==> src/rtl/uart_frame_tx.sv <==
// Drains one FRAME_LEN-byte frame from a synchronous-read byte buffer and
// serializes it 8N1, LSB first. Every output is registered.
module uart_frame_tx #(
  parameter int CLKS_PER_BIT = 434,
  parameter int FRAME_LEN    = 517,
  parameter int AW           = 10
) (
  input  logic          i_clk,
  input  logic          i_rst,
  input  logic          i_start,
  output logic          o_rd_en,
  output logic [AW-1:0] o_rd_addr,
  input  logic [7:0]    i_rd_data,
  output logic          o_tx,
  output logic          o_busy,
  output logic          o_done,
  output logic [AW-1:0] o_byte_cnt,
  output logic [2:0]    o_state
);

  localparam int BW = (CLKS_PER_BIT > 2) ? $clog2(CLKS_PER_BIT) : 1;
  localparam logic [BW-1:0] BAUD_LAST = BW'(CLKS_PER_BIT - 1);
  localparam logic [AW-1:0] LAST_BYTE = AW'(FRAME_LEN - 1);

  typedef enum logic [2:0] {
    S_IDLE  = 3'd0,
    S_FETCH = 3'd1,
    S_LOAD  = 3'd2,
    S_START = 3'd3,
    S_DATA  = 3'd4,
    S_STOP  = 3'd5
  } state_t;

  state_t        r_state;
  logic [BW-1:0] r_baud;
  logic [2:0]    r_bit;
  logic [7:0]    r_shift;
  logic          r_tx;
  logic          r_busy;
  logic          r_done;
  logic          r_rd_en;
  logic [AW-1:0] r_rd_addr;
  logic [AW-1:0] r_byte_cnt;
  logic          w_baud_end;

  assign w_baud_end = (r_baud == BAUD_LAST);

  // tx is updated on the same edge that enters each state, so the line
  // changes exactly when the state does and never glitches.
  always_ff @(posedge i_clk) begin
    if (i_rst) begin
      r_state    <= S_IDLE;
      r_baud     <= '0;
      r_bit      <= '0;
      r_shift    <= '0;
      r_tx       <= 1'b1;
      r_busy     <= 1'b0;
      r_done     <= 1'b0;
      r_rd_en    <= 1'b0;
      r_rd_addr  <= '0;
      r_byte_cnt <= '0;
    end else begin
      r_done  <= 1'b0;
      r_rd_en <= 1'b0;
      case (r_state)
        S_IDLE: begin
          r_tx <= 1'b1;
          if (i_start) begin
            r_state    <= S_FETCH;
            r_busy     <= 1'b1;
            r_byte_cnt <= '0;
            r_rd_en    <= 1'b1;
            r_rd_addr  <= '0;
          end
        end
        S_FETCH: r_state <= S_LOAD;
        S_LOAD: begin
          r_shift <= i_rd_data;
          r_state <= S_START;
          r_tx    <= 1'b0;
          r_baud  <= '0;
        end
        S_START: begin
          if (w_baud_end) begin
            r_baud  <= '0;
            r_bit   <= '0;
            r_state <= S_DATA;
            r_tx    <= r_shift[0];
          end else begin
            r_baud <= r_baud + 1'b1;
          end
        end
        S_DATA: begin
          if (w_baud_end) begin
            r_baud  <= '0;
            r_shift <= {1'b0, r_shift[7:1]};
            r_bit   <= r_bit + 1'b1;
            if (r_bit == 3'd7) begin
              r_state <= S_STOP;
              r_tx    <= 1'b1;
            end else begin
              r_tx <= r_shift[1];
            end
          end else begin
            r_baud <= r_baud + 1'b1;
          end
        end
        S_STOP: begin
          if (w_baud_end) begin
            r_baud <= '0;
            if (r_byte_cnt == LAST_BYTE) begin
              r_state    <= S_IDLE;
              r_busy     <= 1'b0;
              r_done     <= 1'b1;
              r_byte_cnt <= '0;
            end else begin
              r_state    <= S_FETCH;
              r_byte_cnt <= r_byte_cnt + 1'b1;
              r_rd_en    <= 1'b1;
              r_rd_addr  <= r_byte_cnt + 1'b1;
            end
          end else begin
            r_baud <= r_baud + 1'b1;
          end
        end
        default: r_state <= S_IDLE;
      endcase
    end
  end

  assign o_tx       = r_tx;
  assign o_busy     = r_busy;
  assign o_done     = r_done;
  assign o_rd_en    = r_rd_en;
  assign o_rd_addr  = r_rd_addr;
  assign o_byte_cnt = r_byte_cnt;
  assign o_state    = r_state;

endmodule

==> config.mk <==
export PLATFORM = asap7
export DESIGN_NAME = uart_frame_tx
export DESIGN_NICKNAME = d
export VERILOG_FILES = /design/src/rtl/uart_frame_tx.sv
export SDC_FILE = /design/constraint.sdc
export NUM_CORES = 1
export LEC_CHECK = 0
export BUFFER_PORTS_ARGS = -buffer_cell BUFx2_ASAP7_75t_R
export CAP_MARGIN = 25
export CELL_PAD_IN_SITES_DETAIL_PLACEMENT = 1
export CELL_PAD_IN_SITES_GLOBAL_PLACEMENT = 2
export CORE_ASPECT_RATIO = 0.75
export CORE_MARGIN = 1
export CORE_UTILIZATION = 34
export CORNER = TC
export CTS_CLUSTER_SIZE = 25
export DETAILED_ROUTE_END_ITERATION = 12
export HOLD_SLACK_MARGIN = 12.0
export PLACE_DENSITY = 0.82
export SLEW_MARGIN = 20
export SYNTH_ARGS = -nofsm -noshare
export SYNTH_HDL_FRONTEND = slang
export SYNTH_SLANG_ARGS = --single-unit
==> constraint.sdc <==
# times in ps, capacitances in fF
create_clock -name i_clk -period 280 [get_ports i_clk]
set_input_delay 28 -clock i_clk [delete_from_list [all_inputs] [get_ports i_clk]]
set_output_delay 28 -clock i_clk [all_outputs]
set_load 10 [all_outputs]
==> results.sh, run 1 <==
export IMPL_syn_area_um2=38.4
export IMPL_setup_ws_ps=11.5
export IMPL_area_delta_synth_final_pct=17.1
export IMPL_io_pins=38
export IMPL_period_share_pct=95.9
export IMPL_clk_path_buf_depth=2
export IMPL_coreArea_um2=109
export IMPL_antennaDiodeCount=0
export IMPL_finalHoldViolCount=0
export IMPL_crit_path_max_fanout=14
export IMPL_fin_setup_tns_ps=0
export IMPL_cp_start_kind="flip-flop"
export IMPL_cts_tree="built"
export IMPL_p_per_area_nw_per_um2=10200
export IMPL_ir_drop_mv=3.04
export IMPL_power_mw=0.457
export IMPL_combPwrFrac_pct=21.5
export IMPL_final_setup_viol_count=0
export IMPL_clock_power_share_pct=30.4
export IMPL_swShare_pct=29.4
export IMPL_synth_compound_area_share_pct=23.2
export IMPL_clock_skew_ps=4.33
export IMPL_layout_nets=369
export IMPL_syn_avg_cell_area_um2=0.126
export IMPL_layout_drive_gt1_share_pct=39.6
export IMPL_path_clk_slew_ps=27
export IMPL_ys_types=39
export IMPL_row_count=33
export IMPL_wl_m4_um=67
export IMPL_status="finished clean"
export IMPL_synth_top_area_share_pct=35.7
export IMPL_drt_iter0_drc=68
export IMPL_post_place_ws_ps=6.95
export IMPL_routed_wl_um=815
export IMPL_yosysTopAreaCell="DFFHQNx1"
export IMPL_yosys_area_share_simple_pct=28.6
export IMPL_detailed_place_hpwl_um=633
export IMPL_yosys_top_cells_count="DFFHQNx1, INVx1, NOR2x1"
export IMPL_start_util_pct=35.3
export IMPL_routabilityCongestion=0.546
export IMPL_yosysMostFrequentCell="DFFHQNx1"
export IMPL_hold_path_class="primary input to flip-flop"
export IMPL_cp_arrival_ps=323
export IMPL_synth_comb_area_leader="simple AND/OR/NAND/NOR gates"
export IMPL_max_freq_ghz=3.72
export IMPL_worstSetupPathType="flip-flop to flip-flop"
export IMPL_grt_pass1_wl_um=1300
export IMPL_rsz0062_at_grt="no"
export IMPL_seq_power_share_pct=48.1
export IMPL_synthAdderAreaFrac_pct=0
export IMPL_io_buffers=37
export IMPL_synth_top_flop_cell="DFFHQNx1"
export IMPL_ys_ff_latch=47
export IMPL_drt_pass1_iter_count=3
export IMPL_synthTopCellsByArea="DFFHQNx1, OA211x2, NOR2x1"
export IMPL_cts_root_buf="BUFx4"
export IMPL_num_vias=2857
export IMPL_leakage_nw=42.5
export IMPL_post_route_drc_count=0
export IMPL_ys_warn_count=1
export IMPL_wl_m3_um=320
export IMPL_insertion_delay_ps=59
export IMPL_numCtsBuffers=5
export IMPL_grt_pass1_vias=2667
export IMPL_yosysSeqAreaShare_pct=35.7
export IMPL_synth_cells=306
export IMPL_slew_headroom_pct=68.3
export IMPL_finalInstanceArea_um2=45.0
export IMPL_synth_xor_area_share_pct=2.96
export IMPL_grt_max_degree=25
export IMPL_die_h_um=11.2
export IMPL_viasPerCell=6.72
export IMPL_drv_slew=0
export IMPL_p_int_mw=0.323
export IMPL_htreeDepth=2
export IMPL_endpoint_kind="flip-flop"
export IMPL_fin_util_pct=41.4
export IMPL_dieWidth_um=14.3
export IMPL_cts_sinks=47
export IMPL_cap_violations=0
export IMPL_worst_ep_required_time_ps=335
export IMPL_async_flop_share_pct=0
export IMPL_overflow=0
export IMPL_switchingPower_mw=0.135
export IMPL_placed_area_um2=43.6
export IMPL_n_fill_cell=706
export IMPL_tightest_slew_ps=101
export IMPL_period_needed_ps=268
export IMPL_antenna_left=0
export IMPL_grt_usage_pct=6.32
export IMPL_dieArea_um2=160
export IMPL_wl_per_cell_um=1.92
export IMPL_wl_m2_um=411
export IMPL_synth_fp_nets=317
==> registers in the layout, summed over array words and instances, names as in the netlist <==
register / flops
o_byte_cnt: 10
o_rd_addr: 10
r_baud: 9
r_shift: 8
o_state: 3
r_bit: 3
o_busy: 1
o_done: 1
o_rd_en: 1
o_tx: 1
==> cells by family (layout without fill, tap and decap cells) <==
family	Yosys count	in the layout
xor gates and xnor gates	7	7
AOI/OAI and AO/OA	76	76
DFF	47	47
and+or+nand+nor	116	116
buffers and inverters	60	113
==> metrics by stage <==
step,std cells,hold slack [ps]
after floorplan,306,39.3
after global placement,414,56.7
after detailed placement,414,56.4
after CTS,424,15.7
after global routing,425,15.1
final,425,17.1
==> path summary, 6_finish.rpt <==
path	from	to	slack (ps)	cells after the start
max reg2reg	o_state[1]	r_shift[6]	12	7
max	o_state[1]	r_shift[6]	12	7
min reg2reg	r_bit[2]	r_bit[2]	59	1
min	i_rd_data[0]	r_shift[0]	17	3
==> per-layer routing <==
| metal | global-route usage (%) | share of wire [%] | vias up |
|---|---|---|---|
| M7 | 0 | 0 | - |
| M6 | 0 | 0 | 0 |
| M5 | 1.33 | 2.0 | 0 |
| M4 | 2.29 | 8.2 | 21 |
| M3 | 10.3 | 39 | 122 |
| M2 | 17.0 | 50 | 1553 |
| M1 | - | - | 1161 |
==> repair_timing <==
item                                    CTS  global route
endpoints found under the hold margin     1             0
hold buffers                              2             0
resized for setup                         0             0
setup buffers                             0             1
endpoints found under the setup margin    0             8
==> cell type report <==
cell class              count  area, um^2  share of cell area, %
multi-input cells         199        21.0                   46.7
flip-flops and latches     47        13.7                   30.5
repair buffers             68        5.55                   12.4
well taps                  66        1.92                   4.28
inverters                  37        1.68                   3.73
clock buffers               6       0.948                   2.11
clock inverters             2       0.146                  0.324
==> critical path: stages (launching register included) <==
cell,delay [ps]
DFFHQNx1,64
BUFx6f,29
NAND2x2,21
OR2x2,38
BUFx3,39
NOR2x1,16
AO21x1,23
OA211x2,31
==> cells in the final DEF (no fill, tap or decap), types with 2 or more instances in the layout <==
master,instances
OR4x1,8
OR3x1,18
NAND2x1,13
NOR3x1,2
BUFx4,5
XOR2x2,2
XNOR2x2,4
AO21x2,3
OAI21x1,8
DFFHQNx1,47
AO21x1,17
AND4x1,9
BUFx2,39
INVx3,3
INVx1,34
AO22x1,2
AND3x1,19
OR2x2,5
OA21x2,9
AOI211x1,5
AND2x2,8
OR5x1,3
OA211x2,24
INVx2,2
BUFx6f,3
NOR2x1,27
BUFx3,26
==> power by group through the flow <==
| stage | Sequential [mW] | Clock, mW | Combinational (mW) |
|---|---|---|---|
| 6_report | 0.220 | 0.139 | 0.0985 |
| 5_1_grt | 0.221 | 0.147 | 0.103 |
| 4_1_cts | 0.220 | 0.142 | 0.0979 |
| 3_5_place_dp | 0.229 | 0 | 0.0971 |
| 3_3_place_gp | 0.228 | 0 | 0.0968 |
| 2_1_floorplan | 0.227 | 0 | 0.0789 |
No activity file was read; power rests on OpenSTA's default activity.
==> inputs of run 2 (changes only) <==
==> constraint.sdc (replaced) <==
# times in ps, capacitances in fF
create_clock -name i_clk -period 280 [get_ports i_clk]
set_input_delay 84 -clock i_clk [delete_from_list [all_inputs] [get_ports i_clk]]
set_output_delay 84 -clock i_clk [all_outputs]
set_load 10 [all_outputs]
==> results.sh, run 2 (synthesis gave the netlist of run 1 again) <==
export IMPL_power_mw=0.451
export IMPL_cap_violations=0
export IMPL_routabilityCongestion=0.540
export IMPL_crit_path_max_fanout=5
export IMPL_crit_path_max_incr_delay_ps=58
export IMPL_status="finished clean"
export IMPL_placed_cells=412
export IMPL_detailed_place_hpwl_um=629
export IMPL_insertion_delay_ps=58
export IMPL_area_delta_synth_final_pct=21.9
export IMPL_cts_sinks=47
export IMPL_overflow=0
export IMPL_antennaDiodeCount=0
export IMPL_viasPerCell=6.81
export IMPL_drv_slew=0
export IMPL_numCtsBuffers=5
export IMPL_slew_headroom_pct=74.2
export IMPL_wl_per_cell_um=1.97
export IMPL_cts_tree="built"
export IMPL_post_route_drc_count=0
export IMPL_antenna_left=0
export IMPL_die_h_um=11.2
export IMPL_max_freq_ghz=3.61
export IMPL_worst_ep_required_time_ps=336
export IMPL_dieArea_um2=160
export IMPL_routed_wl_um=860
export IMPL_grt_max_degree=25
export IMPL_p_per_area_nw_per_um2=9640
export IMPL_io_pins=38
export IMPL_n_fill_cell=707
export IMPL_layoutNonFillerInstCount=436
export IMPL_drt_pass1_iter_count=4
export IMPL_worstSetupPathType="flip-flop to flip-flop"
export IMPL_num_vias=2970
export IMPL_start_util_pct=35.3
export IMPL_crit_path_frequent_cell="BUFx3"
export IMPL_whs_ps=47.8
export IMPL_setup_ws_ps=3.12
export IMPL_clock_skew_ps=4.01
export IMPL_layout_drive_gt1_share_pct=42.2
export IMPL_path_cells="BUFx3 -> BUFx3 -> OR5x1 -> OR3x1 -> AND4x1 -> OA211x2 -> AO21x1"
export IMPL_cts_root_buf="BUFx4"
export IMPL_leakage_nw=46.5
export IMPL_final_common_cell="DFFHQNx1"
export IMPL_fin_util_pct=43.1
export IMPL_period_needed_ps=277
export IMPL_tightest_slew_ps=82.5
export IMPL_cp_start_kind="flip-flop"
export IMPL_hold_path_class="primary input to flip-flop"
export IMPL_cts_hold_buf=0
export IMPL_row_count=33
export IMPL_io_buffers=37
export IMPL_cp_arrival_ps=332
export IMPL_post_place_ws_ps=7.85
export IMPL_dieWidth_um=14.3
export IMPL_endpoint_kind="flip-flop"
export IMPL_period_share_pct=98.9
export IMPL_ir_drop_mv=2.34
export IMPL_drt_iter0_drc=57
export IMPL_htreeDepth=2
export IMPL_finalHoldViolCount=0
export IMPL_path_clk_slew_ps=25
export IMPL_grt_pass1_wl_um=1350
export IMPL_coreArea_um2=109
export IMPL_grt_pass1_vias=2790
export IMPL_layout_common_cells="DFFHQNx1, BUFx3, INVx1"
export IMPL_slowest_stage="DFFHQNx1"
export IMPL_grt_usage_pct=6.53
export IMPL_clk_path_buf_depth=2
export IMPL_final_setup_viol_count=0
export IMPL_layout_nets=380
==> run 2: critical path: cells and delay by family (launching register included) <==
kind,cells,cell delay [ps]
and+or+nand+nor,3,115
DFF,1,58
buffers and inverters,2,40
AOI/OAI and AO/OA,2,61
==> run 2: worst paths after layout <==
kind	startpoint	cells past startpoint	slack, ps	endpoint
hold reg to reg	r_bit[2]	1	57	r_bit[2]
setup reg to reg	o_byte_cnt[0]	7	3	o_rd_addr[6]
hold / removal	i_rd_data[7]	2	48	r_shift[7]
setup / recovery	o_byte_cnt[0]	7	3	o_rd_addr[6]
==> run 2: cell type report <==
cell class,instances,area (um^2),share of cell area [%]
Multi-Input combinational cell,200,21.3,45.6
Sequential cell,47,13.7,29.3
Timing Repair Buffer,78,7.25,15.5
Tap cell,66,1.92,4.11
Inverter,37,1.71,3.64
Clock buffer,7,0.831,1.77
Clock inverter,1,0.0729,0.156
==> run 2: power by group <==
| part | switching (mW) | total [mW] | internal (mW) |
|---|---|---|---|
| clock | 0.0644 | 0.120 | 0.0554 |
| sequential | 0.00736 | 0.219 | 0.211 |
| combinational | 0.0623 | 0.113 | 0.0505 |
| total | 0.134 | 0.451 | 0.317 |
==> run 2: repair_timing <==
action                                  in CTS  in global routing
endpoints found under the setup margin       7                 27
resized for setup                           12                 11
cloned                                       0                  1
pin swaps                                    0                  2
setup buffers                                5                 10
==> run 2: per-layer routing <==
layer	routed length (um)	share of wire, %	global-route usage, %	vias to the layer above
M1	-	-	-	1186
M2	425	49	17.3	1627
M3	343	40	10.9	138
M4	73	8.5	2.46	19
M5	17	2.0	1.22	0
M6	0	0	0	0
M7	0	0	0	-
==> run 2: metrics by stage <==
step                cell area, um^2  TNS, ps
global placement               43.5        0
floorplan                      38.4        0
detailed placement             43.5        0
global route                   46.8    -2.46
finish                         46.8        0
CTS                            45.3        0
==> inputs of run 3 (changes only) <==
clock period = 230 ps   (was 280 ps; I/O delays follow)
==> results.sh, run 3 (synthesis gave the netlist of run 1 again) <==
export IMPL_max_freq_ghz=3.72
export IMPL_ir_drop_mv=3.01
export IMPL_finalInstanceArea_um2=58.1
export IMPL_hold_path_class="primary input to flip-flop"
export IMPL_tightest_slew_ps=77.1
export IMPL_swShare_pct=31.9
export IMPL_insertion_delay_ps=60
export IMPL_n_fill_cell=777
export IMPL_drv_slew=0
export IMPL_r2r_setup_slack_ps=-39
export IMPL_cp_start_kind="flip-flop"
export IMPL_clock_power_share_pct=23.7
export IMPL_area_delta_synth_final_pct=51.2
export IMPL_dieArea_um2=160
export IMPL_cts_tree="built"
export IMPL_io_pins=38
export IMPL_cts_sinks=47
export IMPL_coreArea_um2=109
export IMPL_setup_ws_ps=-38.5
export IMPL_grt_max_degree=17
export IMPL_wl_m2_um=475
export IMPL_leakage_nw=73.1
export IMPL_fin_setup_tns_ps=-1403
export IMPL_switchingPower_mw=0.185
export IMPL_wl_m3_um=514
export IMPL_path_clk_slew_ps=30
export IMPL_final_setup_viol_count=59
export IMPL_violations="setup timing"
export IMPL_die_h_um=11.2
export IMPL_clk_path_buf_depth=2
export IMPL_placed_cells=449
export IMPL_cp_arrival_ps=326
export IMPL_numCtsBuffers=5
export IMPL_layoutNonFillerInstCount=526
export IMPL_cap_violations=0
export IMPL_endpoint_kind="flip-flop"
export IMPL_wl_per_cell_um=2.05
export IMPL_whs_ps=30.6
export IMPL_row_count=33
export IMPL_post_place_ws_ps=-39.3
export IMPL_combPwrFrac_pct=30.6
export IMPL_antennaDiodeCount=0
export IMPL_slew_headroom_pct=75.9
export IMPL_layout_drive_gt1_share_pct=56.7
export IMPL_seq_power_share_pct=45.7
export IMPL_placed_area_um2=47.0
export IMPL_grt_pass1_vias=3260
export IMPL_crit_path_max_fanout=6
export IMPL_cts_hold_buf=0
export IMPL_worstSetupPathType="flip-flop to flip-flop"
export IMPL_detailed_place_hpwl_um=681
export IMPL_clock_skew_ps=4.20
export IMPL_post_route_drc_count=0
export IMPL_wl_m4_um=62
export IMPL_grt_pass1_wl_um=1580
export IMPL_p_per_area_nw_per_um2=9990
export IMPL_antenna_left=0
export IMPL_worst_ep_required_time_ps=288
export IMPL_drt_pass1_iter_count=3
export IMPL_num_vias=3441
export IMPL_period_share_pct=117
export IMPL_viasPerCell=6.54
export IMPL_rsz0062_at_grt="yes"
export IMPL_start_util_pct=35.3
export IMPL_layout_nets=470
export IMPL_cts_root_buf="BUFx4"
export IMPL_status="complete, but fails checks"
export IMPL_finalHoldViolCount=0
export IMPL_drt_iter0_drc=68
export IMPL_regArea_um2=13.7
export IMPL_routed_wl_um=1080
export IMPL_io_buffers=37
export IMPL_htreeDepth=2
export IMPL_multi_input_area_um2=22.0
export IMPL_final_common_cell="BUFx3"
export IMPL_layout_common_cells="BUFx3, DFFHQNx1, BUFx6f"
export IMPL_p_int_mw=0.395
export IMPL_dieWidth_um=14.3
export IMPL_grt_usage_pct=7.72
export IMPL_overflow=0
export IMPL_period_needed_ps=269
export IMPL_routabilityCongestion=0.553
run 3: changes by cell type in the layout (fill, tap and decap cells not counted), moves of 4 or more:
cell	delta
BUFx6f	+32
INVx1	-11
BUFx2	-19
BUFx3	+73
BUFx12f	+4
INVx2	+7
run 3: routing by layer:
metal / vias up / track usage [%] / part of all wire, %
M1: 1369 / - / -
M2: 1916 / 18.3 / 44
M3: 131 / 14.9 / 48
M4: 25 / 2.27 / 5.8
M5: 0 / 2.02 / 2.2
M6: 0 / 0 / 0
M7: - / 0 / 0
run 3: timing repair:
action	in CTS	in global routing
gates cloned	2	1
setup endpoints to repair	69	71
setup buffers	41	27
pin swaps	22	26
gates resized for setup	112	12
run 3: worst max-delay path: stages (launching register included):
cell and delay [ps]:
DFFHQNx1 64, BUFx6f 27, BUFx12f 19, OR3x2 43
OR3x1 43, OR3x1 33, OA211x2 35
run 3: power groups by stage:
stage / Combinational, mW / Clock, mW / Sequential, mW
global route: 0.183 / 0.148 / 0.266
detailed placement: 0.130 / 0 / 0.276
CTS: 0.165 / 0.139 / 0.265
finish: 0.178 / 0.138 / 0.265
global placement: 0.129 / 0 / 0.276
floorplan: 0.0985 / 0 / 0.277
run 3: layout make-up:
type	instances	share of cell area [%]
flip-flops and latches	47	23.6
repair buffers	166	30.5
multi-input cells	202	37.9
clock inverters	3	0.502
inverters	37	3.34
well taps	66	3.31
clock buffers	5	0.878
run 3: final timing paths:
kind	from	end	cells past startpoint
worst max-delay path	o_state[0]	o_busy	6
worst min-delay path	i_rd_data[7]	r_shift[7]	2
worst max register to register	o_state[0]	o_busy	6
worst min register to register	r_bit[2]	r_bit[2]	1
run 3: per-stage QoR:
stage	total power, mW	util [%]
detailed placement	0.407	43.2
finish	0.581	53.4
global route	0.597	53.4
CTS	0.570	50.8
global placement	0.405	43.2
floorplan	0.376	-
